`src/rtl/pipeline_hazard_controller_pkg.sv`:
```
// Shared encodings for the pipeline hazard controller: FSM states, the x0 index
// and the bundled per-stage control word.
package pipeline_hazard_controller_pkg;

    typedef enum logic [1:0] {
        ST_RUN      = 2'd0,
        ST_MC_WAIT  = 2'd1,
        ST_MEM_WAIT = 2'd2
    } state_e;

    localparam logic [4:0] REG_X0 = 5'd0;

    typedef struct packed {
        logic pc_en;
        logic pc_redirect;
        logic ifid_stall;
        logic ifid_flush;
        logic idex_stall;
        logic idex_flush;
        logic exmem_stall;
        logic exmem_flush;
        logic memwb_flush;
    } ctrl_t;

endpackage

```
`src/rtl/pipeline_hazard_controller_if.sv`:
```
// Hazard inputs from the pipeline and per-stage control outputs back to it.
interface pipeline_hazard_controller_if;

    logic       id_valid;
    logic [4:0] id_rs1_addr;
    logic [4:0] id_rs2_addr;
    logic       id_uses_rs1;
    logic       id_uses_rs2;
    logic       ex_valid;
    logic [4:0] ex_rd_addr;
    logic       ex_mem_read;
    logic       ex_branch_taken;
    logic       ex_mc_start;
    logic       ex_mc_done;
    logic       dmem_busy;
    logic       imem_ready;

    logic       pc_en;
    logic       pc_redirect;
    logic       ifid_stall;
    logic       ifid_flush;
    logic       idex_stall;
    logic       idex_flush;
    logic       exmem_stall;
    logic       exmem_flush;
    logic       memwb_flush;

    modport master (
        output id_valid, id_rs1_addr, id_rs2_addr, id_uses_rs1, id_uses_rs2,
               ex_valid, ex_rd_addr, ex_mem_read, ex_branch_taken,
               ex_mc_start, ex_mc_done, dmem_busy, imem_ready,
        input  pc_en, pc_redirect, ifid_stall, ifid_flush, idex_stall,
               idex_flush, exmem_stall, exmem_flush, memwb_flush
    );

    modport slave (
        input  id_valid, id_rs1_addr, id_rs2_addr, id_uses_rs1, id_uses_rs2,
               ex_valid, ex_rd_addr, ex_mem_read, ex_branch_taken,
               ex_mc_start, ex_mc_done, dmem_busy, imem_ready,
        output pc_en, pc_redirect, ifid_stall, ifid_flush, idex_stall,
               idex_flush, exmem_stall, exmem_flush, memwb_flush
    );

endinterface

```
`src/rtl/hazard_perf_counters.sv`:
```
// Stall-cycle and redirect performance counters; both wrap modulo 2^CNT_WIDTH.
module hazard_perf_counters #(
    parameter int CNT_WIDTH = 32
) (
    input  logic                 clk,
    input  logic                 reset_n,
    input  logic                 stall_i,
    input  logic                 redirect_i,
    output logic [CNT_WIDTH-1:0] stall_cyc_o,
    output logic [CNT_WIDTH-1:0] redirects_o
);

    logic [CNT_WIDTH-1:0] stall_cyc_q;
    logic [CNT_WIDTH-1:0] redirects_q;

    // NOTE: sequential state is updated with <= so every flop samples pre-edge values.
    always_ff @(posedge clk) begin
        if (!reset_n) begin
            stall_cyc_q <= '0;
            redirects_q <= '0;
        end else begin
            if (stall_i)    stall_cyc_q <= stall_cyc_q + 1'b1;
            if (redirect_i) redirects_q <= redirects_q + 1'b1;
        end
    end

    assign stall_cyc_o = stall_cyc_q;
    assign redirects_o = redirects_q;

endmodule

```
`src/rtl/pipeline_hazard_controller.sv`:
```
// Per-cycle stall/flush/PC control for the 5-stage pipeline, with a multi-cycle
// op FSM, MC_WAIT watchdog and performance counters.
module pipeline_hazard_controller
    import pipeline_hazard_controller_pkg::*;
#(
    parameter int MC_TIMEOUT = 64,
    parameter int CNT_WIDTH  = 32
) (
    input  logic                   clk,
    input  logic                   reset_n,
    pipeline_hazard_controller_if.slave hz,
    output logic [1:0]             state_o,
    output logic                   mc_timeout_err,
    output logic [CNT_WIDTH-1:0]   perf_stall_cyc,
    output logic [CNT_WIDTH-1:0]   perf_redirects
);

    localparam int             WD_W   = $clog2(MC_TIMEOUT + 1);
    localparam logic [WD_W-1:0] WD_MAX = WD_W'(MC_TIMEOUT);

    state_e          state_q, state_d, eff_state;
    logic            mc_pend_q, mc_pend_d;
    logic [WD_W-1:0] wd_q, wd_d;
    logic            err_q, err_d;
    logic            mc_start_ok, mc_wait, redirect, load_use;
    ctrl_t           ctrl;

    // MEM_WAIT behaves like the op state it interrupted once dmem_busy drops.
    always_comb begin
        eff_state = state_q;
        if (state_q == ST_MEM_WAIT) eff_state = mc_pend_q ? ST_MC_WAIT : ST_RUN;
    end

    assign mc_start_ok = hz.ex_mc_start & hz.ex_valid & ~hz.ex_mc_done;
    assign mc_wait     = (eff_state == ST_MC_WAIT) ? ~hz.ex_mc_done : mc_start_ok;
    assign redirect    = hz.ex_valid & hz.ex_branch_taken;
    assign load_use    = hz.ex_valid & hz.ex_mem_read & (hz.ex_rd_addr != REG_X0) & hz.id_valid &
                         ((hz.id_uses_rs1 & (hz.id_rs1_addr == hz.ex_rd_addr)) |
                          (hz.id_uses_rs2 & (hz.id_rs2_addr == hz.ex_rd_addr)));

    always_ff @(posedge clk) begin
        if (!reset_n) begin
            state_q   <= ST_RUN;
            mc_pend_q <= 1'b0;
            wd_q      <= '0;
            err_q     <= 1'b0;
        end else begin
            state_q   <= state_d;
            mc_pend_q <= mc_pend_d;
            wd_q      <= wd_d;
            err_q     <= err_d;
        end
    end

    // NOTE: every always_comb output gets a default first so no latch is inferred.
    always_comb begin
        state_d   = eff_state;
        mc_pend_d = 1'b0;
        if (hz.dmem_busy) begin
            state_d   = ST_MEM_WAIT;
            mc_pend_d = (eff_state == ST_MC_WAIT) & ~hz.ex_mc_done;
        end else if (eff_state == ST_RUN && mc_start_ok) begin
            state_d = ST_MC_WAIT;
        end else if (eff_state == ST_MC_WAIT && hz.ex_mc_done) begin
            state_d = ST_RUN;
        end
    end

    // Watchdog counts consecutive MC_WAIT cycles and saturates at the limit.
    always_comb begin
        wd_d  = '0;
        err_d = err_q;
        if (state_q == ST_MC_WAIT) begin
            wd_d = (wd_q == WD_MAX) ? wd_q : wd_q + 1'b1;
            if (wd_d == WD_MAX) err_d = 1'b1;
        end
    end

    always_comb begin
        ctrl = '0;
        if (!reset_n) begin
            ctrl.ifid_flush = 1'b1;
            ctrl.idex_flush = 1'b1;
        end else if (hz.dmem_busy) begin
            ctrl.ifid_stall  = 1'b1;
            ctrl.idex_stall  = 1'b1;
            ctrl.exmem_stall = 1'b1;
            ctrl.memwb_flush = 1'b1;
        end else if (mc_wait) begin
            ctrl.ifid_stall  = 1'b1;
            ctrl.idex_stall  = 1'b1;
            ctrl.exmem_flush = 1'b1;
        end else if (redirect) begin
            ctrl.pc_en       = 1'b1;
            ctrl.pc_redirect = 1'b1;
            ctrl.ifid_flush  = 1'b1;
            ctrl.idex_flush  = 1'b1;
        end else if (load_use) begin
            ctrl.ifid_stall = 1'b1;
            ctrl.idex_flush = 1'b1;
        end else if (!hz.imem_ready) begin
            ctrl.ifid_flush = 1'b1;
        end else begin
            ctrl.pc_en = 1'b1;
        end
    end

    assign hz.pc_en       = ctrl.pc_en;
    assign hz.pc_redirect = ctrl.pc_redirect;
    assign hz.ifid_stall  = ctrl.ifid_stall;
    assign hz.ifid_flush  = ctrl.ifid_flush;
    assign hz.idex_stall  = ctrl.idex_stall;
    assign hz.idex_flush  = ctrl.idex_flush;
    assign hz.exmem_stall = ctrl.exmem_stall;
    assign hz.exmem_flush = ctrl.exmem_flush;
    assign hz.memwb_flush = ctrl.memwb_flush;

    assign state_o        = state_q;
    assign mc_timeout_err = err_q;

    hazard_perf_counters #(.CNT_WIDTH(CNT_WIDTH)) u_perf (
        .clk         (clk),
        .reset_n     (reset_n),
        .stall_i     (reset_n & ~ctrl.pc_en),
        .redirect_i  (ctrl.pc_redirect),
        .stall_cyc_o (perf_stall_cyc),
        .redirects_o (perf_redirects)
    );

endmodule
```
`src/flat_wrapper.sv`:
```
// flat-port wrapper written by rule: the top's interface ports become plain ports
module pipeline_hazard_controller_flat import pipeline_hazard_controller_pkg::*;
#(
    parameter int MC_TIMEOUT = 64,
    parameter int CNT_WIDTH  = 32
)
  (clk, reset_n, state_o, mc_timeout_err, perf_stall_cyc, perf_redirects, hz_id_valid, hz_id_rs1_addr, hz_id_rs2_addr, hz_id_uses_rs1, hz_id_uses_rs2, hz_ex_valid, hz_ex_rd_addr, hz_ex_mem_read, hz_ex_branch_taken, hz_ex_mc_start, hz_ex_mc_done, hz_dmem_busy, hz_imem_ready, hz_pc_en, hz_pc_redirect, hz_ifid_stall, hz_ifid_flush, hz_idex_stall, hz_idex_flush, hz_exmem_stall, hz_exmem_flush, hz_memwb_flush);
  pipeline_hazard_controller_if hz_i ();
  input  logic clk;
  input  logic reset_n;
  output logic [1:0] state_o;
  output logic mc_timeout_err;
  output logic [CNT_WIDTH-1:0] perf_stall_cyc;
  output logic [CNT_WIDTH-1:0] perf_redirects;
  input wire logic [$bits(hz_i.id_valid)-1:0] hz_id_valid;
  input wire logic [$bits(hz_i.id_rs1_addr)-1:0] hz_id_rs1_addr;
  input wire logic [$bits(hz_i.id_rs2_addr)-1:0] hz_id_rs2_addr;
  input wire logic [$bits(hz_i.id_uses_rs1)-1:0] hz_id_uses_rs1;
  input wire logic [$bits(hz_i.id_uses_rs2)-1:0] hz_id_uses_rs2;
  input wire logic [$bits(hz_i.ex_valid)-1:0] hz_ex_valid;
  input wire logic [$bits(hz_i.ex_rd_addr)-1:0] hz_ex_rd_addr;
  input wire logic [$bits(hz_i.ex_mem_read)-1:0] hz_ex_mem_read;
  input wire logic [$bits(hz_i.ex_branch_taken)-1:0] hz_ex_branch_taken;
  input wire logic [$bits(hz_i.ex_mc_start)-1:0] hz_ex_mc_start;
  input wire logic [$bits(hz_i.ex_mc_done)-1:0] hz_ex_mc_done;
  input wire logic [$bits(hz_i.dmem_busy)-1:0] hz_dmem_busy;
  input wire logic [$bits(hz_i.imem_ready)-1:0] hz_imem_ready;
  output wire logic [$bits(hz_i.pc_en)-1:0] hz_pc_en;
  output wire logic [$bits(hz_i.pc_redirect)-1:0] hz_pc_redirect;
  output wire logic [$bits(hz_i.ifid_stall)-1:0] hz_ifid_stall;
  output wire logic [$bits(hz_i.ifid_flush)-1:0] hz_ifid_flush;
  output wire logic [$bits(hz_i.idex_stall)-1:0] hz_idex_stall;
  output wire logic [$bits(hz_i.idex_flush)-1:0] hz_idex_flush;
  output wire logic [$bits(hz_i.exmem_stall)-1:0] hz_exmem_stall;
  output wire logic [$bits(hz_i.exmem_flush)-1:0] hz_exmem_flush;
  output wire logic [$bits(hz_i.memwb_flush)-1:0] hz_memwb_flush;
  assign hz_i.id_valid = hz_id_valid;
  assign hz_i.id_rs1_addr = hz_id_rs1_addr;
  assign hz_i.id_rs2_addr = hz_id_rs2_addr;
  assign hz_i.id_uses_rs1 = hz_id_uses_rs1;
  assign hz_i.id_uses_rs2 = hz_id_uses_rs2;
  assign hz_i.ex_valid = hz_ex_valid;
  assign hz_i.ex_rd_addr = hz_ex_rd_addr;
  assign hz_i.ex_mem_read = hz_ex_mem_read;
  assign hz_i.ex_branch_taken = hz_ex_branch_taken;
  assign hz_i.ex_mc_start = hz_ex_mc_start;
  assign hz_i.ex_mc_done = hz_ex_mc_done;
  assign hz_i.dmem_busy = hz_dmem_busy;
  assign hz_i.imem_ready = hz_imem_ready;
  assign hz_pc_en = hz_i.pc_en;
  assign hz_pc_redirect = hz_i.pc_redirect;
  assign hz_ifid_stall = hz_i.ifid_stall;
  assign hz_ifid_flush = hz_i.ifid_flush;
  assign hz_idex_stall = hz_i.idex_stall;
  assign hz_idex_flush = hz_i.idex_flush;
  assign hz_exmem_stall = hz_i.exmem_stall;
  assign hz_exmem_flush = hz_i.exmem_flush;
  assign hz_memwb_flush = hz_i.memwb_flush;
  pipeline_hazard_controller #(.MC_TIMEOUT(MC_TIMEOUT), .CNT_WIDTH(CNT_WIDTH)) u_core (.clk(clk), .reset_n(reset_n), .hz(hz_i), .state_o(state_o), .mc_timeout_err(mc_timeout_err), .perf_stall_cyc(perf_stall_cyc), .perf_redirects(perf_redirects));
endmodule
```
`config.mk`:
```
export PLATFORM = asap7
export DESIGN_NAME = pipeline_hazard_controller_flat
export DESIGN_NICKNAME = d
export VERILOG_FILES = /design/src/rtl/pipeline_hazard_controller_pkg.sv /design/src/rtl/pipeline_hazard_controller_if.sv /design/src/rtl/hazard_perf_counters.sv /design/src/rtl/pipeline_hazard_controller.sv /design/src/flat_wrapper.sv
export SDC_FILE = /design/constraint.sdc
export NUM_CORES = 1
export LEC_CHECK = 0
export BUFFER_PORTS_ARGS = -buffer_cell BUFx4_ASAP7_75t_R
export CAP_MARGIN = 20
export CORE_UTILIZATION = 33
export CORNER = BC
export CTS_CLUSTER_DIAMETER = 10
export CTS_CLUSTER_SIZE = 40
export DETAILED_ROUTE_END_ITERATION = 6
export PLACE_DENSITY = 0.6
export SYNTH_ARGS = -nofsm -noshare
export SYNTH_HDL_FRONTEND = slang
export SYNTH_SLANG_ARGS = --single-unit
```
`constraint.sdc`:
```
# times in ps, capacitances in fF
create_clock -name clk -period 370 [get_ports clk]
set_clock_uncertainty 20 [all_clocks]
set_input_delay 55.5 -clock clk [delete_from_list [all_inputs] [get_ports clk]]
set_output_delay 55.5 -clock clk [all_outputs]
set_load 2 [all_outputs]
```
`asap7_excerpts/config.mk`:
```
# Some lines of asap7/config.mk
# The design's config.mk overrides what is set with ?=.
export DONT_USE_CELLS          = *x1p*_ASAP7* *xp*_ASAP7*
export DONT_USE_CELLS          += SDF* ICG*
export IO_PLACER_H             ?= M4
export IO_PLACER_V             ?= M5
export PLACE_DENSITY ?= 0.60
export MIN_ROUTING_LAYER       ?= M2
export MIN_CLK_ROUTING_LAYER   ?= M4
export MAX_ROUTING_LAYER       ?= M7
```
`asap7_excerpts/tech.lef`:
```
# Some lines of asap7/lef/asap7_tech_1x_201209.lef
LAYER M2
  TYPE ROUTING ;
  DIRECTION HORIZONTAL ;
  WIDTH 0.018 ;
  PITCH 0.045 0.036 ;
END M2
LAYER M3
  TYPE ROUTING ;
  DIRECTION VERTICAL ;
  PITCH 0.036 ;
  WIDTH 0.018 ;
END M3
LAYER M4
  TYPE ROUTING ;
  DIRECTION HORIZONTAL ;
  PITCH 0.048 ;
  WIDTH 0.024 ;
END M4
LAYER M5
  TYPE ROUTING ;
  DIRECTION VERTICAL ;
  PITCH 0.048 ;
  WIDTH 0.024 ;
END M5
LAYER M6
  TYPE ROUTING ;
  DIRECTION HORIZONTAL ;
  PITCH 0.064 ;
  WIDTH 0.032 ;
END M6
LAYER M7
  TYPE ROUTING ;
  DIRECTION VERTICAL ;
  PITCH 0.064 ;
  WIDTH 0.032 ;
  TYPE ROUTING ;
  DIRECTION VERTICAL ;
END M7
# Some lines of asap7/lef/asap7sc7p5t_28_R_1x_220121a.lef
SITE asap7sc7p5t
  CLASS CORE ;
  SIZE 0.054 BY 0.270 ;
END asap7sc7p5t
```
`asap7_excerpts/setRC.tcl`:
```
# Some lines of asap7/setRC.tcl
# Resistance in kohm and capacitance in fF, per um of wire. Final timing uses extracted values instead.
set_layer_rc -layer M2 -resistance 4.62311E-02 -capacitance 1.84542E-01
set_layer_rc -layer M3 -resistance 3.63251E-02 -capacitance 1.53955E-01
set_layer_rc -layer M4 -resistance 2.03083E-02 -capacitance 1.89434E-01
set_layer_rc -layer M5 -resistance 1.93005E-02 -capacitance 1.71593E-01
set_layer_rc -layer M6 -resistance 1.18619E-02 -capacitance 1.76146E-01
set_layer_rc -layer M7 -resistance 1.25311E-02 -capacitance 1.47030E-01
set_wire_rc -signal -resistance 3.23151E-02 -capacitance 1.73323E-01
set_wire_rc -clock -resistance 5.13971E-02 -capacitance 1.44549E-01
```
`asap7_excerpts/cells.lib`:
```
/* An excerpt, not the whole library; the values are those that the flow read. It holds, for a
   selection of cell families, the type with the most total area after synthesis (run 1). Some cells
   of the worst setup path after layout (run 1) are included. Delay tables are given for some arcs
   of that path, cut to the rows and columns near its slews and loads. Where several tables fit an
   arc's edges, the slowest sets its delay; tables that set no delay on this path are left out.
   Further tables are examples, with their first few index points only. All files have the units and
   conditions of the first. Everything else is left out. */
/* asap7/lib/NLDM/asap7sc7p5t_AO_RVT_FF_nldm_211120.lib.gz */
library (asap7sc7p5t_AO_RVT_FF_nldm_211120) {
  delay_model : table_lookup;
  capacitive_load_unit (1,ff);
  leakage_power_unit : "1pW";
  time_unit : "1ps";
  voltage_unit : "1V";
  nom_temperature : 0;
  nom_voltage : 0.77;
  operating_conditions (PVT_0P77V_0C) {
    process : 1;
    temperature : 0;
    voltage : 0.77;
  }
  lu_table_template (delay_template_7x7_x1) {
    variable_1 : input_net_transition;
    variable_2 : total_output_net_capacitance;
  }
  cell (AO211x2_ASAP7_75t_R) {
    area : 0.23328;
    pin (Y) {
      direction : output;
      function : "(A1 * A2) + (B) + (C)";
      max_capacitance : 92.16;
      timing () {
        related_pin : "C";
        timing_sense : positive_unate;
        timing_type : combinational;
        when : "(A1 * !A2 * !B)";
        cell_rise (delay_template_7x7_x1) {
          index_1 ("40, 80");
          index_2 ("1.44, 2.88, 5.76, 11.52");
          values ( \
            "24.797, 27.4195, 31.8221, 39.833", \
            "31.0113, 33.7916, 38.3224, 46.3762" \
          );
        }
      }
    }
    pin (A1) {
      direction : input;
      capacitance : 0.99904;
      rise_capacitance : 0.983469;
      fall_capacitance : 0.99904;
    }
    pin (A2) {
      direction : input;
      capacitance : 0.946684;
      rise_capacitance : 0.937693;
      fall_capacitance : 0.946684;
    }
    pin (B) {
      direction : input;
      capacitance : 0.903784;
      rise_capacitance : 0.888468;
      fall_capacitance : 0.903784;
    }
    pin (C) {
      direction : input;
      capacitance : 0.944065;
      rise_capacitance : 0.944065;
      fall_capacitance : 0.942056;
    }
  }
}
/* asap7/lib/NLDM/asap7sc7p5t_INVBUF_RVT_FF_nldm_220122.lib.gz */
library (asap7sc7p5t_INVBUF_RVT_FF_nldm_211120) {
  lu_table_template (delay_template_7x7_x1) {
    variable_1 : input_net_transition;
    variable_2 : total_output_net_capacitance;
  }
  cell (BUFx4_ASAP7_75t_R) {
    area : 0.10206;
    pin (Y) {
      direction : output;
      function : "A";
      max_capacitance : 184.32;
      timing () {
        related_pin : "A";
        timing_sense : positive_unate;
        timing_type : combinational;
        cell_fall (delay_template_7x7_x1) {
          index_1 ("20, 40");
          index_2 ("2.88, 5.76");
          values ( \
            "23.9217, 26.5185", \
            "30.1347, 32.7855" \
          );
        }
      }
    }
    pin (A) {
      direction : input;
      capacitance : 0.581966;
      rise_capacitance : 0.581966;
      fall_capacitance : 0.581489;
    }
  }
  cell (INVx1_ASAP7_75t_R) {
    area : 0.04374;
    leakage_power () {
      value : 32.6162;
    }
    pin (Y) {
      direction : output;
      function : "!A";
      max_capacitance : 46.08;
    }
    pin (A) {
      direction : input;
      capacitance : 0.683716;
      rise_capacitance : 0.683678;
      fall_capacitance : 0.683716;
    }
  }
  cell (INVx2_ASAP7_75t_R) {
    area : 0.05832;
    pin (Y) {
      direction : output;
      function : "!A";
      max_capacitance : 92.16;
      timing () {
        related_pin : "A";
        timing_sense : negative_unate;
        timing_type : combinational;
        cell_fall (delay_template_7x7_x1) {
          index_1 ("20, 40");
          index_2 ("2.88, 5.76");
          values ( \
            "9.84565, 14.151", \
            "12.6278, 18.3764" \
          );
        }
      }
    }
    pin (A) {
      direction : input;
      capacitance : 1.32045;
      rise_capacitance : 1.31949;
      fall_capacitance : 1.32045;
    }
  }
}
/* asap7/lib/NLDM/asap7sc7p5t_SIMPLE_RVT_FF_nldm_211120.lib.gz */
library (asap7sc7p5t_SIMPLE_RVT_FF_nldm_250407) {
  lu_table_template (delay_template_7x7) {
    variable_1 : input_net_transition;
    variable_2 : total_output_net_capacitance;
  }
  power_lut_template (power_template_7x7) {
    variable_1 : input_transition_time;
    variable_2 : total_output_net_capacitance;
  }
  cell (AND3x1_ASAP7_75t_R) {
    area : 0.08748;
    cell_leakage_power : 64.4823;
    leakage_power () {
      value : 64.4823;
    }
    pin (Y) {
      direction : output;
      function : "(A * B * C)";
      max_capacitance : 46.08;
    }
    pin (A) {
      direction : input;
      capacitance : 0.653322;
      rise_capacitance : 0.652422;
      fall_capacitance : 0.653322;
    }
    pin (B) {
      direction : input;
      capacitance : 0.612447;
      rise_capacitance : 0.612447;
      fall_capacitance : 0.601276;
    }
    pin (C) {
      direction : input;
      capacitance : 0.645417;
      rise_capacitance : 0.645417;
      fall_capacitance : 0.633478;
    }
  }
  cell (NAND2x1_ASAP7_75t_R) {
    area : 0.08748;
    pin (Y) {
      direction : output;
      function : "(!A) + (!B)";
      max_capacitance : 46.08;
      timing () {
        related_pin : "B";
        timing_sense : negative_unate;
        timing_type : combinational;
        cell_fall (delay_template_7x7) {
          index_1 ("10, 20, 40");
          index_2 ("2.88, 5.76, 11.52, 23.04");
          values ( \
            "11.0664, 16.9149, 28.5445, 51.6913", \
            "13.8238, 19.9753, 31.6101, 54.7895", \
            "17.3905, 25.3686, 37.7962, 60.9974" \
          );
        }
      }
    }
    pin (A) {
      direction : input;
      capacitance : 1.07898;
      rise_capacitance : 1.07898;
      fall_capacitance : 1.04531;
    }
    pin (B) {
      direction : input;
      capacitance : 1.08055;
      rise_capacitance : 1.07894;
      fall_capacitance : 1.08055;
    }
  }
  cell (OR3x1_ASAP7_75t_R) {
    area : 0.08748;
    cell_leakage_power : 72.8067;
    leakage_power () {
      value : 72.8067;
    }
    pin (Y) {
      direction : output;
      function : "(A) + (B) + (C)";
      max_capacitance : 46.08;
    }
    pin (A) {
      direction : input;
      capacitance : 0.653695;
      rise_capacitance : 0.653695;
      fall_capacitance : 0.652467;
    }
    pin (B) {
      direction : input;
      capacitance : 0.613187;
      rise_capacitance : 0.60146;
      fall_capacitance : 0.613187;
    }
    pin (C) {
      direction : input;
      capacitance : 0.646268;
      rise_capacitance : 0.633163;
      fall_capacitance : 0.646268;
    }
  }
  cell (XNOR2x2_ASAP7_75t_R) {
    area : 0.16038;
    cell_leakage_power : 154.365;
    leakage_power () {
      value : 154.365;
    }
    pin (Y) {
      direction : output;
      function : "(A * B) + (!A * !B)";
      max_capacitance : 92.16;
      internal_power () {
        related_pin : "B";
        rise_power (power_template_7x7) {
          index_1 ("5, 10");
          index_2 ("1.44, 2.88");
          values ( \
            "1.28126, 1.30148", \
            "1.26902, 1.28803" \
          );
        }
      }
    }
    pin (A) {
      direction : input;
      capacitance : 1.08224;
      rise_capacitance : 1.07583;
      fall_capacitance : 1.08224;
    }
    pin (B) {
      direction : input;
      capacitance : 1.01434;
      rise_capacitance : 1.01434;
      fall_capacitance : 0.918217;
    }
  }
}
/* asap7/lib/NLDM/asap7sc7p5t_SEQ_RVT_FF_nldm_220123.lib */
library (asap7sc7p5t_SEQ_RVT_FF_nldm_220123) {
  power_lut_template (passive_power_template_7x1) {
    variable_1 : input_transition_time;
  }
  cell (DFFHQNx1_ASAP7_75t_R) {
    area : 0.2916;
    leakage_power () {
      value : 150.698;
    }
    pin (QN) {
      direction : output;
      function : "IQN";
      max_capacitance : 46.08;
    }
    pin (CLK) {
      direction : input;
      capacitance : 0.52201;
      rise_capacitance : 0.517449;
      fall_capacitance : 0.52201;
      internal_power () {
        when : "(!D * !QN)";
        fall_power (passive_power_template_7x1) {
          index_1 ("5, 10, 20");
          values ( \
            "0.729938, 0.724046, 0.718802" \
          );
        }
      }
    }
    pin (D) {
      direction : input;
      capacitance : 0.62135;
      rise_capacitance : 0.62135;
      fall_capacitance : 0.619256;
    }
    ff (IQN,IQNN) {
      clocked_on : "CLK";
      next_state : "!D";
    }
  }
}
```
# Word-level counts from Yosys, hierarchy flattened
# Cells that the tools add are included.
word_totals:
  regBits: 75
  in_bits: 27
  out_inout_bits: 76
  elab_cells: 74
op_classes:
  addsub: 3
  n_eq_ne: 7
  muxes: 34
  n_bitwise: 15
  n_reduce_logical: 8
op_table:
  columns: ["operator", "n"]
  rows:
  - ["32-bit by 1-bit adder with 32-bit output, second input constant", 2]
  - ["1-bit two-way mux", 25]
  - ["7-bit == test, second input constant", 2]
  - ["2-bit two-way mux", 6]
  - ["1-bit bitwise AND", 11]
  - ["5-bit == test", 2]
  - ["7-bit by 1-bit adder with 7-bit output, second input constant", 1]
  - ["7-bit two-way mux", 1]
  - ["3-bit two-way mux", 2]
  - ["2-bit AND reduction", 3]
  - ["5-bit nonzero test", 1]
  - ["2-bit by 1-bit == test with 1-bit output, second input constant", 2]
  - ["1-bit NOT", 3]
  - ["2-bit == test, second input constant", 1]
  - ["1-bit logical AND", 2]
  - ["2-bit zero test", 1]
  - ["2-bit OR reduction", 1]
  - ["1-bit bitwise OR", 1]

# Depth between registers and ports, before layout
# Gate-level depths: netlist (run 1).
logic_depth:
  depth_word: 11
  ltp_mapped: 9
  depth_no_buf: 8

# By module
# Synthesis (run 1) repeated with hierarchy kept, for this count alone.
unflattened:
  cells_unflattened: 464
  area_unflattened_um2: 58.466
by_module_without_submodules:
  columns: ["module", "n_inst", "cells_per_inst", "area_per_inst_um2", "seq_area_each_um2"]
  rows:
  - ["hazard_perf_counters", 1, 373, 46.977, 18.662]
  - ["pipeline_hazard_controller", 1, 91, 11.489, 3.208]

# Worst setup path after synthesis (run 1)
# OpenSTA, ideal clock, no wires.
synth_path:
  kind: "in2reg"
  from: "input hz_id_rs1_addr[4]"
  to: "register u_core.u_perf.stall_cyc_q[30] (netlist: u_core.u_perf.stall_cyc_o[30])"
  setup_ps: 10.1
  arrival_ps: 242.6
  t_required_ps: 339.9
  path_slack_ps: 97.3
  path_stages: 7
  path_buffers: 0
  path_cell_list: "XNOR2x2 > AND4x1 > AO32x1 > AOI211x1 > OR4x1 > OR3x1 > AO33x2"
synth_between:
  elab_chain_len: 11
synth_lines:
  columns: ["element", "line_no", "text"]
  rows:
  - ["start, declared", "flat_wrapper.sv:16", "input wire logic [$bits(hz_i.id_rs1_addr)-1:0] hz_id_rs1_addr;"]
  - ["5-bit == test", "pipeline_hazard_controller.sv:38", "((hz.id_uses_rs1 & (hz.id_rs1_addr == hz.ex_rd_addr)) |"]
  - ["1-bit bitwise AND", "pipeline_hazard_controller.sv:38", null]
  - ["1-bit bitwise OR", "pipeline_hazard_controller.sv:38", null]
  - ["1-bit bitwise AND", "pipeline_hazard_controller.sv:37", "assign load_use = hz.ex_valid & hz.ex_mem_read & (hz.ex_rd_addr != REG_X0) & hz.id_valid &"]
  - ["1-bit two-way mux", "pipeline_hazard_controller.sv:98", "end else if (load_use) begin"]
  - ["1-bit two-way mux", "pipeline_hazard_controller.sv:93", "end else if (redirect) begin"]
  - ["2-bit two-way mux", "pipeline_hazard_controller.sv:89", "end else if (mc_wait) begin"]
  - ["2-bit two-way mux", "pipeline_hazard_controller.sv:84", "end else if (hz.dmem_busy) begin"]
  - ["3-bit two-way mux", "pipeline_hazard_controller.sv:81", "if (!reset_n) begin"]
  - ["1-bit NOT", "pipeline_hazard_controller.sv:124", ".stall_i (reset_n & ~ctrl.pc_en),"]
  - ["1-bit bitwise AND", "pipeline_hazard_controller.sv:124", null]
  - ["end signal, assigned", "hazard_perf_counters.sv:22", "if (stall_i) stall_cyc_q <= stall_cyc_q + 1'b1;"]
  - ["end, declared", "hazard_perf_counters.sv:13", "logic [CNT_WIDTH-1:0] stall_cyc_q;"]
# No other way between the ends.
# A chain may end at the register's enable or synchronous reset.

# Worst setup path after layout (run 1)
layout_path:
  from: "register u_core.state_q[0] (netlist: u_core.state_o[0])"
  to: "output hz_pc_en"
layout_between:
  elab_chain_len: 7
layout_lines:
  columns: ["element", "line_no", "text"]
  rows:
  - ["start, declared", "pipeline_hazard_controller.sv:21", "state_e state_q, state_d, eff_state;"]
  - ["start signal, assigned", "pipeline_hazard_controller.sv:48", "state_q <= state_d;"]
  - ["2-bit == test", "pipeline_hazard_controller.sv:31", "if (state_q == ST_MEM_WAIT) eff_state = mc_pend_q ? ST_MC_WAIT : ST_RUN;"]
  - ["2-bit two-way mux (*)", "pipeline_hazard_controller.sv:31", null]
  - ["2-bit by 1-bit == test with 1-bit output (*)", "pipeline_hazard_controller.sv:35", "assign mc_wait = (eff_state == ST_MC_WAIT) ? ~hz.ex_mc_done : mc_start_ok;"]
  - ["1-bit two-way mux (*)", "pipeline_hazard_controller.sv:35", null]
  - ["2-bit two-way mux (*)", "pipeline_hazard_controller.sv:89", null]
  - ["2-bit two-way mux (*)", "pipeline_hazard_controller.sv:84", null]
  - ["3-bit two-way mux (*)", "pipeline_hazard_controller.sv:81", null]
  - ["end, declared", "flat_wrapper.sv:28", "output wire logic [$bits(hz_i.pc_en)-1:0] hz_pc_en;"]
# Mark *: on every way between the ends. The rest lies on a longest branch, timed or not.

# Cells and area after synthesis (run 1), for the excerpt's cell types
synth_cells_by_type:
  columns: ["cell_type", "n", "area_um2"]
  rows:
  - ["DFFHQNx1", 75, 21.870]
  - ["XNOR2x2", 31, 4.972]
  - ["AND3x1", 41, 3.587]
  - ["INVx1", 74, 3.237]
  - ["OR3x1", 28, 2.449]
  - ["NAND2x1", 18, 1.575]
  - ["AO211x2", 1, 0.233]
  - ["INVx2", 2, 0.117]
  - ["other types (26)", 174, 18.327]
  - ["all cells", 444, 56.366]

# Slew, load and delay along the final worst setup path (run 1)
# Loads are pin plus wire capacitance. Wire resistance can move a delay away from a plain table lookup.
layout_path_start:
  kind: "reg2out"
  launch_clk_at_ps: 46.6
layout_arcs:
  columns: ["cell_type", "arc", "edges", "input_wire_delay_ps", "input_transition_ps", "fanout", "load_cap_fF", "arc_delay_ps", "out_arrival_ps"]
  rows:
  - ["DFFHQNx1", "CLK->QN", "rise->rise", 0.0, 17.5, 5, 4.76, 51.7, 98.3]
  - ["INVx2", "A->Y", "rise->fall", 0.7, 38.2, 5, 3.51, 13.5, 112.4]
  - ["OR3x1", "B->Y", "fall->fall", 0.2, 17.6, 2, 2.97, 28.9, 141.5]
  - ["AOI21x1", "A1->Y", "fall->rise", 0.2, 20.5, 8, 6.40, 25.0, 166.8]
  - ["AO211x2", "C->Y", "rise->rise", 0.7, 42.9, 5, 4.43, 30.1, 197.5]
  - ["NAND2x1", "B->Y", "rise->fall", 0.5, 18.9, 6, 5.87, 19.4, 217.5]
  - ["BUFx4", "A->Y", "fall->fall", 1.0, 31.6, 1, 2.36, 27.0, 245.5]
layout_path_end:
  arrival_ps: 245.8
  t_required_ps: 294.5
  path_slack_ps: 48.7

==> results of run 1 <==
-- metal layers --
layer	global-route usage (%)	share of wire, %	vias to the layer above
M7	0	0	-
M6	0	0	0
M5	3.19	6.2	0
M4	1.98	7.3	82
M3	11.5	45	206
M2	13.7	42	2150
M1	-	-	1681
-- critical path, delay by kind of cell (launching register included) --
kind,cells,cell delay [ps]
AO/OA/AOI/OAI,2,55
buffers and inverters,2,40
flip-flops,1,52
AND/OR/NAND/NOR,2,48
-- Yosys cell counts (10+ instances only) --
library cell          number
AND2x2_ASAP7_75t_R        34
AND3x1_ASAP7_75t_R        41
AO21x1_ASAP7_75t_R        12
BUFx2_ASAP7_75t_R         11
DFFHQNx1_ASAP7_75t_R      75
INVx1_ASAP7_75t_R         74
NAND2x1_ASAP7_75t_R       18
OA21x2_ASAP7_75t_R        11
OAI21x1_ASAP7_75t_R       18
OR2x2_ASAP7_75t_R         10
OR3x1_ASAP7_75t_R         28
OR4x1_ASAP7_75t_R         13
OR5x1_ASAP7_75t_R         15
XNOR2x2_ASAP7_75t_R       31
-- per-stage QoR --
stage | utilization, % | cell area (um^2) | std cells | setup WS, ps
2_1_floorplan | - | 56.4 | 444 | 97.3
3_3_place_gp | 40.7 | 68.6 | 630 | 44.9
3_5_place_dp | 40.7 | 68.6 | 630 | 41.2
4_1_cts | 42.2 | 71.2 | 646 | 47.3
5_1_grt | 42.2 | 71.2 | 646 | 37.8
6_report | 42.2 | 71.2 | 646 | 48.7
-- power by group --
part	switching, mW	total (mW)	leakage, nW	internal, mW
Combinational	0.0216	0.0512	33.7	0.0295
Sequential	0.00278	0.309	12.4	0.307
Clock	0.111	0.293	2.27	0.182
Total	0.136	0.654	48.3	0.518
-- layout make-up --
type	instances	area (um^2)	area share, %
Clock buffer	16	2.57	3.60
Multi-Input combinational cell	279	30.0	42.2
Timing Repair Buffer	103	10.5	14.7
Tap cell	96	2.80	3.93
Sequential cell	75	21.9	30.7
Inverter	77	3.44	4.83
-- placed cells by master (no fill, tap or decap), types with 3 or more instances in the layout --
cell | Yosys | layout
BUFx4_ASAP7_75t_R | 0 | 111
DFFHQNx1_ASAP7_75t_R | 75 | 75
INVx1_ASAP7_75t_R | 74 | 74
AND3x1_ASAP7_75t_R | 41 | 41
AND2x2_ASAP7_75t_R | 34 | 34
XNOR2x2_ASAP7_75t_R | 31 | 31
OR3x1_ASAP7_75t_R | 28 | 28
NAND2x1_ASAP7_75t_R | 18 | 18
OAI21x1_ASAP7_75t_R | 18 | 18
OR5x1_ASAP7_75t_R | 15 | 15
OR4x1_ASAP7_75t_R | 13 | 13
AO21x1_ASAP7_75t_R | 12 | 12
OA21x2_ASAP7_75t_R | 11 | 11
OR2x2_ASAP7_75t_R | 10 | 10
NOR2x1_ASAP7_75t_R | 8 | 8
AND4x1_ASAP7_75t_R | 6 | 6
OA211x2_ASAP7_75t_R | 5 | 5
OR3x2_ASAP7_75t_R | 4 | 4
OR3x4_ASAP7_75t_R | 4 | 4
XNOR2x1_ASAP7_75t_R | 4 | 4
NOR3x1_ASAP7_75t_R | 3 | 3
-- flip-flops by register name, indices dropped and copies added (netlist names) --
signal,count
u_core.u_perf.redirects_o,32
u_core.u_perf.stall_cyc_o,32
u_core.wd_q,7
u_core.state_o,2
u_core.mc_pend_q,1
u_core.mc_timeout_err,1
-- kinds of logic (layout without fill, tap and decap cells) --
| kind of cell | count (synthesis) | after routing | share of synthesized area [%] |
|---|---|---|---|
| AND/OR/NAND/NOR | 186 | 186 | 31.0 |
| buffers and inverters | 90 | 196 | 7.94 |
| AO/OA/AOI/OAI | 56 | 56 | 11.6 |
| flip-flops | 75 | 75 | 38.8 |
| XOR/XNOR | 37 | 37 | 10.6 |
-- worst max path at each step --
stage | cells after the start | endpoint
final | 6 | hz_pc_en
after detailed placement | 8 | u_core.u_perf.redirects_o[20]
after global placement | 8 | u_core.u_perf.redirects_o[21]
after global routing | 6 | hz_pc_en
after floorplan | 7 | u_core.u_perf.stall_cyc_o[30]
after CTS | 6 | hz_pc_en
==> results by stage, run 1 <==
Setup path:
- The signal on the critical path passes through INVx2, OR3x1, AOI21x1, AO211x2, NAND2x1, BUFx4.
- The maximum net fanout on the critical path is 8.
- The setup check on the worst reg-to-reg path leaves a slack of 59 ps.
- In this run the critical register-to-register path is launched from u_core.state_o[0].
- The startpoint of the most critical setup path is u_core.state_o[0].
- The required arrival time at the worst endpoint is 295 ps.
- The startpoint class of the critical path is a flop.
- The type of the worst setup path is flop to output port.
- The capture instance of the worst register-to-register path is u_core.u_perf.redirects_o[20].
- The master of the slowest instance on the critical path is DFFHQNx1_ASAP7_75t_R.
- STA puts the critical path data arrival time at 246 ps.
- For the worst flop-to-flop path, the logic depth is 7.
- STA classifies the critical path endpoint as an output port.
- For this run, the slowest stage of the critical path takes 52 ps.

Logic synthesis:
- The synthesized design contains 75 register bits.
- Counting distinct cell types in the post-synthesis netlist gives 34.
- The top-area cell type share of the netlist area is 38.8%.
- The area of the mapped netlist is 56.4 um^2.
- The leading area contributor after synthesis is DFFHQNx1_ASAP7_75t_R.
- The number of nets produced by synthesis is 471.
- The sequential element share of the synthesized area is 38.8%.
- After technology mapping, the gate count stands at 444.
- The mean post-synth cell area is 0.127 um^2.
- The yosys synthesis warning count is 1.
- For this run, asynchronously set or reset flops after synthesis account for 0%.
- By area the synthesized netlist is led by DFFHQNx1_ASAP7_75t_R 39%, XNOR2x2_ASAP7_75t_R 8.8%, AND3x1_ASAP7_75t_R 6.4%.
- The main flop type after synthesis is DFFHQNx1_ASAP7_75t_R.

Route:
- For this block, the routed nets add up to 1140 um of wire.
- The wire length on M4 is 83 um.
- The detailed-route wire length per cell is 1.76 um.
- For this block, wires on M2 add up to 475 um.
- The first-pass iteration count of the detailed router is 4.
- The first routing iteration left 88 violations.
- For this run, design rule violations remaining after detail routing come to 0.
- Dividing the detail-routed via count by the number of cells gives 6.38.
- Wire segments on M3 add up to 508 um in the final route.
- The via total after detailed routing is 4119.
- The count of nets left with antenna violations once routing finished came out at 0.

Die:
- The initial utilization of the core area, before any placement, comes to 33.4%.
- Measured along the y axis, the die boundary spans 15.1 um.
- During I/O placement, the number of pins put on the boundary was 103.
- The number of core rows is 48.
- The die is 15.1 um wide.
- The total area inside the core boundary comes to 169 um^2.
- The overall die area is 227 um^2.

Timing:
- The total of endpoints with negative setup slack in the final report is 0.
- The number of endpoints with negative hold slack in the final report is 0.
- The maximum clock rate is 3110 MHz.
- The count of pins over their slew limit is 0.
- The summed negative setup slack over all endpoints is 0 ps.
- Setup repair after global routing left no endpoint under its margin.
- For the finished layout, the period the worst path requires is 321 ps.
- The worst pin sits at a relative slew slack of 55.6%.
- Of the available clock period, the critical path in the final layout requires 86.8%.
- Hold is met by 8.86 ps.
- For the pin with the worst max-slew slack, the measured transition is 142 ps.

Clock tree:
- The number of clock sinks is 75.
- The number of instances resized during post-cts repair is 0.
- TritonCTS created 9 clock buffers.
- The root cell of the clock tree is BUFx4_ASAP7_75t_R.
- Counting along the longest clock path gives a buffer depth of 2.
- The H-tree generated during clock tree synthesis spans 3 levels.
- After clock tree synthesis, the clock-pin slew on the worst setup and hold paths is 17 ps.
- The TritonCTS clock tree is built.
- The clock latency of the later-clocked register in the worst-skew pair is 48 ps.
- The post-CTS setup-driven buffer insertion count is 0.
- Hold repair after CTS inserted 0 buffers.

Global routing:
- The largest net degree at the start of global routing is 70.
- Global routing finished with a remaining overflow of 0.
- The number of global-route vias before repair is 3900.
- Across every metal layer, demand over resource in global routing totals 6.18%.
- The first global-routing pass estimated 1830 um of wire.

Placed design:
- The wire-length estimate of the detail-placed layout is 869 um.
- The count of buffers inserted at the top-level ports is 102.
- The placer's final routability congestion estimate is 0.544.

Final layout:
- From synthesis to final layout, the design area changed by 26.3%.
- The antenna diode count is 0.
- The ratio of cells with drive above 1 in the final layout is 41.5%.
- The final net count is 572.
- The filler cells instantiated in the layout total 839.

Hold path:
- Along the worst hold path, the cell count comes to 3.
- The capture endpoint of the worst hold path is u_core.mc_pend_q.
- The path class of the tightest hold or removal check is input port to flop.
- The worst hold path startpoint is hz_ex_mc_done.

Power and ir drop:
- The static leakage is 48.3 nW.
- The total chip power is 0.654 mW.
- Across the VDD grid, the largest voltage drop is 2.98 mV.
- Dividing total power by cell area gives a power density of 9190 nW/um^2.

Run status:
- The run finished with clean final reports.

Run:
- Max-cap violations in this run came to 0.
No activity file was read; power rests on OpenSTA's default activity.
==> run 2, diff against run 1 <==
==> constraint.sdc (replaced) <==
# times in ps, capacitances in fF
create_clock -name clk -period 370 [get_ports clk]
set_clock_uncertainty 20 [all_clocks]
set_input_delay 18.5 -clock clk [delete_from_list [all_inputs] [get_ports clk]]
set_output_delay 18.5 -clock clk [all_outputs]
set_load 2 [all_outputs]
==> run 2 against run 1 <==
Compared with the run above: count of clock-buffer cells in the layout down 2; sequential power is essentially flat; critical path depth rose by 2; largest power group unchanged; highest routed layer unchanged; die area stayed put; final area grew 0.31%; worst setup slack gained 35 ps; non-clock buffer count grew 10.
==> results by stage, run 2 (synthesis results as in run 1) <==
Run status:
- The run finished with clean final reports.

Setup path:
- The count of cell instances traversed by the critical path is 8 (+2).
- The maximum net fanout on the critical path is 15 (+7).
- The startpoint class of the critical path is a flop.
- The largest stage delay on the critical path is 50 ps (about the same).
- The buffering stage count on the worst path with inverters included is 2 (unchanged).
- The sort of element at the end of the critical path is a flop.
- The critical path goes through INVx2, OR3x1, AOI21x1, OR4x1, BUFx3, OR5x1, XNOR2x2, AND2x2.
- The required arrival time at the worst endpoint is 390 ps (+96 ps).
- The worst setup path is of the flop to flop kind.
- The master of the slowest instance on the critical path is DFFHQNx1_ASAP7_75t_R.
- The data arrival time at the worst-slack endpoint is 306 ps (+61 ps).
- Broken down by cell family, the worst path's largest delay share belongs to simple AND/OR/NAND/NOR gates.
- The startpoint of the most critical setup path is u_core.state_o[0].
- The critical path ends at u_core.u_perf.redirects_o[12].
- The worst reg-to-reg setup slack is 84 ps (+25 ps).
- The path depth of the worst reg2reg path is 8 (+1).
- The reg-to-reg critical path startpoint is u_core.state_o[0].
- The worst register-to-register path ends at u_core.u_perf.redirects_o[12].

Clock tree:
- TritonCTS built the clock tree.
- The number of buffers created by CTS is 9 (unchanged).
- The number of clock sinks is 75 (unchanged).
- The CTS H-tree depth is 3 (unchanged).
- The maximum number of buffers from clock root to sink is 2 (unchanged).
- The clock latency of the later-clocked register in the worst-skew pair came to 48 ps (about the same).
- The number of instances resized during post-cts repair is 0 (unchanged).
- The root buffer cell chosen for the clock tree is BUFx4_ASAP7_75t_R.
- The clock slew seen by the registers of the worst setup and hold paths was 18 ps (about the same).

Final layout:
- The final net count is 582 (+1.7%).
- The antenna diode count was 0 (unchanged).
- The combined area of the multi-input logic cells is 30.0 um^2 (unchanged).
- Leaving out fill and tap cells, the most frequent cells in the layout are 111 x BUFx4_ASAP7_75t_R, 75 x DFFHQNx1_ASAP7_75t_R, 74 x INVx1_ASAP7_75t_R, 41 x AND3x1_ASAP7_75t_R, 34 x AND2x2_ASAP7_75t_R.
- The utilization after layout was 42.3% (+0.13 points).
- The area of all placed cells without fillers is 71.4 um^2 (+0.31%).
- The total area of sequential cells is 21.9 um^2 (unchanged).
- The area growth from synthesis to layout is 26.7%.
- The final non-filler cell total is 656 (+1.5%).
- Leaving out fill and tap cells, the most frequent cell in the layout is BUFx4_ASAP7_75t_R.
- The ratio of cells with drive above 1 in the final layout came to 42.5% (+1.0 points).
- The layout filler cell count was 850 (+1.3%).

Placed design:
- The placement-stage worst setup slack is 80.5 ps (+39.3 ps).
- The placer's final routability congestion estimate is 0.555 (+1.9%).
- The placed standard-cell area is 68.7 um^2 (+0.13%).
- The count of buffers inserted at the top-level ports is 102 (unchanged).
- The detailed placement HPWL was 884 um (+1.7%).
- The number of instances in the placed design is 631 (+0.16%).

Timing:
- The worst hold slack across all endpoints is 5.15 ps (-3.71 ps).
- Setup repair after global routing left no endpoint under its margin.
- The number of endpoints with negative hold slack in the final report is 0 (unchanged).
- The slew at the pin closest to its max-slew limit is 133 ps (-9.04 ps).
- The final worst-path cycle share is 77.3% (-9.5 points).
- The slack of the critical path is 83.8 ps (+35.1 ps).
- The count of pins over their slew limit is 0 (unchanged).
- The total of endpoints with negative setup slack in the final report is 0 (unchanged).
- The worst slew margin relative to its limit is 58.4% (+2.8 points).
- The final period demand of the worst path came to 286 ps (-35.1 ps).
- The summed negative setup slack over all endpoints is 0 ps (unchanged).
- The maximum clock rate came to 3490 MHz (+12%).

Die:
- The area of the core was 169 um^2 (unchanged).
- The effective utilization at floorplan is 33.4% (unchanged).
- The number of core rows is 48 (unchanged).
- The boundary pin count was 103 (unchanged).
- The horizontal die dimension is 15.1 um (unchanged).
- The height of the chip is 15.1 um (unchanged).
- The overall die area came to 227 um^2 (unchanged).

Route:
- The top routing layer in use is M5.
- The post-detailed-route DRC marker count was 0 (unchanged).
- The overall routed net length came to 1150 um (+1.3%).
- The wire length on M4 came to 77 um (-7.2%).
- The initial DRC count is 94 (+6.8%).
- The remaining antenna violation count after routing is 0 (unchanged).
- The total routed wire length on the M2 layer is 476 um (+0.21%).
- The detailed-route wire length per cell is 1.76 um (-0.23%).
- The via total after detailed routing came to 4125 (+0.15%).
- The average via count per standard cell is 6.29 (-1.4%).
- The M3 routed wirelength is 532 um (+4.7%).
- The first-pass iteration count of the detailed router came to 3 (-1).

Global routing:
- The largest net degree at the start of global routing is 70 (unchanged).
- The global-route usage over all layers is 6.26% (+0.073 points).
- The wire length of the first global-routing pass is 1840 um (+0.44%).
- The number of global-route vias before repair is 3997 (+2.5%).
- The sum of overflow across all layers after global routing is 0 (unchanged).

Power and ir drop:
- The areal power density over the cells came to 8470 nW/um^2 (-7.7%).
- The cell-internal power is 0.468 mW (-9.6%).
- The switching component of the power is 0.137 mW (+0.76%).
- The static leakage is 48.3 nW (about the same).
- The proportion of power drawn by the clock network is 40.1% (-4.8 points).
- The combinational share of power is 8.8% (+1.0 points).
- The proportion of power drawn by flip-flops and latches is 51.1% (+3.8 points).
- The peak supply drop was 2.47 mV (-17%).
- The total chip power is 0.605 mW (-7.5%).
- The net switching fraction of the power came to 22.6% (+1.8 points).

Run:
- The max-capacitance violation count came to 0 (unchanged).

Hold path:
- The worst hold-check path type is input port to flop.
run 2: final cells by class:
class / count / area share [%]
inverters: 77 / 4.82
clock inverters: 2 / 0.204
flip-flops and latches: 75 / 30.6
repair buffers: 113 / 15.7
well taps: 96 / 3.92
clock buffers: 14 / 2.65
multi-input cells: 279 / 42.0
run 2: timing repair:
item | in CTS | in global routing
endpoints found under the setup margin | 0 | 0
hold buffers | 9 | 0
setup buffers | 0 | 0
hold endpoints to repair | 5 | 0
run 2: power by group through the flow:
stage / Combinational [mW] / Clock [mW] / Sequential, mW
3_5_place_dp: 0.0517 / 0 / 0.321
4_1_cts: 0.0536 / 0.246 / 0.309
3_3_place_gp: 0.0513 / 0 / 0.321
6_report: 0.0533 / 0.243 / 0.309
5_1_grt: 0.0553 / 0.256 / 0.309
2_1_floorplan: 0.0308 / 0 / 0.321
run 2: per-layer routing:
metal  global-route usage (%)  vias up
M4                       1.86       78
M1                          -     1701
M6                          0        0
M7                          0        -
M3                       11.7      199
M2                       14.0     2147
M5                       3.06        0
run 2: worst min path at each step:
stage	startpoint	to	depth (start not counted)
after global placement	u_core.u_perf.stall_cyc_o[9]	u_core.u_perf.stall_cyc_o[9]	1
after CTS	reset_n	u_core.u_perf.stall_cyc_o[24]	5
final	reset_n	u_core.u_perf.stall_cyc_o[24]	5
after floorplan	hz_ex_mc_done	u_core.mc_pend_q	2
after detailed placement	u_core.u_perf.stall_cyc_o[9]	u_core.u_perf.stall_cyc_o[9]	1
after global routing	reset_n	u_core.u_perf.stall_cyc_o[24]	5
run 2: worst reg2reg max path, stage delays in order (launching register included):
cell and delay, ps:
DFFHQNx1_ASAP7_75t_R 50, INVx2_ASAP7_75t_R 16, OR3x1_ASAP7_75t_R 20, AOI21x1_ASAP7_75t_R 22, OR4x1_ASAP7_75t_R 48, BUFx3_ASAP7_75t_R 31
OR5x1_ASAP7_75t_R 37, XNOR2x2_ASAP7_75t_R 22, AND2x2_ASAP7_75t_R 14
==> run 3, diff against run 2 <==
- clock period: 370 -> 290 ps (I/O delays scaled with it)
==> run 3 against run 2 <==
Compared with the run above: non-clock buffer count up 14; sequential power grew 27%; count of clock-buffer cells in the layout rose by 1; combinational power rose by 37%; die area unchanged; final area grew 1.6%.
==> results by stage, run 3 (synthesis results as in run 1) <==
Run status:
- The run finished with clean final reports.

Placed design:
- The detailed placement HPWL came to 887 um (+0.33%).
- The placer's final routability congestion estimate is 0.555 (about the same).
- The placed standard-cell area was 69.9 um^2 (+1.7%).
- The count of buffers inserted at the top-level ports came to 102 (unchanged).
- The placement-stage worst setup slack is 12.4 ps (-68.1 ps).
- The number of instances in the placed design is 644 (+2.1%).

Setup path:
- The type of the worst setup path is flop to flop.
- The startpoint class of the critical path is a flop.
- The buffering stage count on the worst path with inverters included is 2 (unchanged).
- The most common cell type on the critical path is OR4x1_ASAP7_75t_R.
- The capture instance of the worst register-to-register path is u_core.u_perf.redirects_o[20].
- The largest individual stage delay along the critical path comes from the cell DFFHQNx2_ASAP7_75t_R.
- The maximum net fanout on the critical path was 21 (+6).
- The largest stage delay on the critical path came to 52 ps (about the same).
- The worst reg-to-reg setup slack came to 9 ps (-75 ps).
- The data arrival time at the worst-slack endpoint is 299 ps (-8 ps).
- The cell family contributing the most delay on the critical path is simple AND/OR/NAND/NOR gates.
- The sort of element at the end of the critical path is a flop.
- The startpoint identified for the worst register-to-register timing path is u_core.state_o[0].
- The path depth of the worst reg2reg path is 8 (unchanged).
- Walking the worst path, the cells encountered are INVx2, OR3x1, AOI21x1, OR4x1, BUFx6f, OR4x1, OAI21x1, AND3x1.
- The required arrival time at the worst endpoint came to 308 ps (-82 ps).

Route:
- The via total after detailed routing is 4261 (+3.3%).
- The first-pass iteration count of the detailed router is 4 (+1).
- The initial DRC count came to 119 (+27%).
- The detailed-route wire length per cell is 1.76 um (about the same).
- The overall routed net length is 1180 um (+2.0%).
- The average via count per standard cell is 6.37 (+1.3%).
- The post-detailed-route DRC marker count is 0 (unchanged).
- The remaining antenna violation count after routing is 0 (unchanged).

Hold path:
- The startpoint identified for the worst hold timing path is hz_dmem_busy.
- The capture endpoint of the worst hold path is u_core.state_o[1].
- The worst hold path depth is 5 (unchanged).
- The worst hold-check path type is input port to flop.

Timing:
- The number of endpoints with negative hold slack in the final report is 0 (unchanged).
- Setup repair after global routing left no endpoint under its margin.
- The summed negative setup slack over all endpoints is 0 ps (unchanged).
- The total of endpoints with negative setup slack in the final report is 0 (unchanged).
- The final period demand of the worst path came to 281 ps (-5.30 ps).
- The slew at the pin closest to its max-slew limit is 173 ps (+40.0 ps).
- The worst slew margin relative to its limit is 45.9% (-12 points).
- The worst hold slack across all endpoints was 2.92 ps (-2.23 ps).
- The final worst-path cycle share is 96.9% (+20 points).
- The count of pins over their slew limit is 0 (unchanged).
- The slack of the critical path came to 9.12 ps (-74.7 ps).
- The maximum clock rate was 3560 MHz (+1.9%).

Die:
- The boundary pin count is 103 (unchanged).
- The number of core rows came to 48 (unchanged).
- The overall die area came to 227 um^2 (unchanged).
- The effective utilization at floorplan was 33.4% (unchanged).
- The horizontal die dimension was 15.1 um (unchanged).
- The height of the chip is 15.1 um (unchanged).
- The area of the core came to 169 um^2 (unchanged).

Power and ir drop:
- The static leakage was 50.2 nW (+4.0%).
- The total chip power is 0.767 mW (+27%).
- The peak supply drop came to 4.80 mV (+94%).
- The areal power density over the cells was 10600 nW/um^2 (+25%).

Final layout:
- The final non-filler cell total was 669 (+2.0%).
- The ratio of cells with drive above 1 in the final layout is 44.0% (+1.5 points).
- The library cell used most frequently in the layout, excluding fill and tap cells, is BUFx4_ASAP7_75t_R.
- The area growth from synthesis to layout is 28.8%.
- The library cells used most frequently in the layout, excluding fill and tap cells, are 111 x BUFx4_ASAP7_75t_R, 74 x INVx1_ASAP7_75t_R, 74 x DFFHQNx1_ASAP7_75t_R, 41 x AND3x1_ASAP7_75t_R, 34 x AND2x2_ASAP7_75t_R.
- The area of all placed cells without fillers is 72.6 um^2 (+1.6%).
- The final net count came to 596 (+2.4%).
- The utilization after layout is 43.0% (+0.69 points).
- The antenna diode count is 0 (unchanged).
- The layout filler cell count is 887 (+4.4%).

Clock tree:
- The clock latency of the later-clocked register in the worst-skew pair is 47 ps (about the same).
- The clock slew seen by the registers of the worst setup and hold paths is 18 ps (about the same).
- The maximum number of buffers from clock root to sink is 2 (unchanged).
- The TritonCTS clock tree is built.
- The number of buffers created by CTS is 9 (unchanged).
- The CTS H-tree depth was 3 (unchanged).
- The post-CTS setup-driven buffer insertion count is 0 (unchanged).
- The cell sitting at the root of the clock tree is a BUFx4_ASAP7_75t_R.
- The number of clock sinks was 75 (unchanged).

Run:
- The max-capacitance violation count is 0 (unchanged).

Global routing:
- The number of global-route vias before repair came to 3964 (-0.83%).
- The sum of overflow across all layers after global routing was 0 (unchanged).
- The largest net degree at the start of global routing is 70 (unchanged).
- The global-route usage over all layers is 6.24% (-0.016 points).
- The wire length of the first global-routing pass came to 1850 um (+0.93%).
## run 3: cell type report
class	count	area, um^2	share of cell area (%)
Multi-Input combinational cell	279	30.0	41.4
Sequential cell	75	21.9	30.2
Timing Repair Buffer	127	12.5	17.2
Inverter	77	3.44	4.74
Tap cell	96	2.80	3.86
Clock buffer	15	1.92	2.65
## run 3: how the worst max path moves through the flow
stage                                       from                       endpoint  slack (ps)  cells past startpoint
finish                         u_core.state_o[0]  u_core.u_perf.redirects_o[20]           9                      8
global route                   u_core.state_o[0]                       hz_pc_en         0.9                      6
CTS                            u_core.state_o[0]                       hz_pc_en           8                      6
detailed placement             u_core.state_o[0]  u_core.u_perf.redirects_o[19]          12                      8
global placement               u_core.state_o[0]  u_core.u_perf.stall_cyc_o[30]          17                      8
floorplan           u_core.u_perf.stall_cyc_o[1]  u_core.u_perf.stall_cyc_o[30]          17                      6
## run 3: tightest hold or removal path: stages
cell	delay, ps
BUFx2_ASAP7_75t_R	10
BUFx4_ASAP7_75t_R	18
BUFx2_ASAP7_75t_R	15
AO21x1_ASAP7_75t_R	12
AND2x2_ASAP7_75t_R	13
## run 3: per-layer routing
metal	GRT usage [%]	vias to the layer above	share of wire, %	wire, um
M4	1.91	80	6.7	79
M7	0	-	0	0
M6	0	0	0	0
M3	11.6	211	46	536
M1	-	1728	-	-
M2	14.1	2242	42	491
M5	2.95	0	5.8	68
## run 3: where the power goes
part	internal [mW]	total, mW	switching [mW]
combinational	0.0421	0.0729	0.0308
sequential	0.391	0.393	0.00174
clock	0.164	0.301	0.136
## run 3: repair_timing
action | 4_1_cts | 5_1_grt
endpoints found under the hold margin | 5 | 1
setup endpoints to repair | 0 | 1
gates resized for setup | 0 | 1
hold buffers | 9 | 1
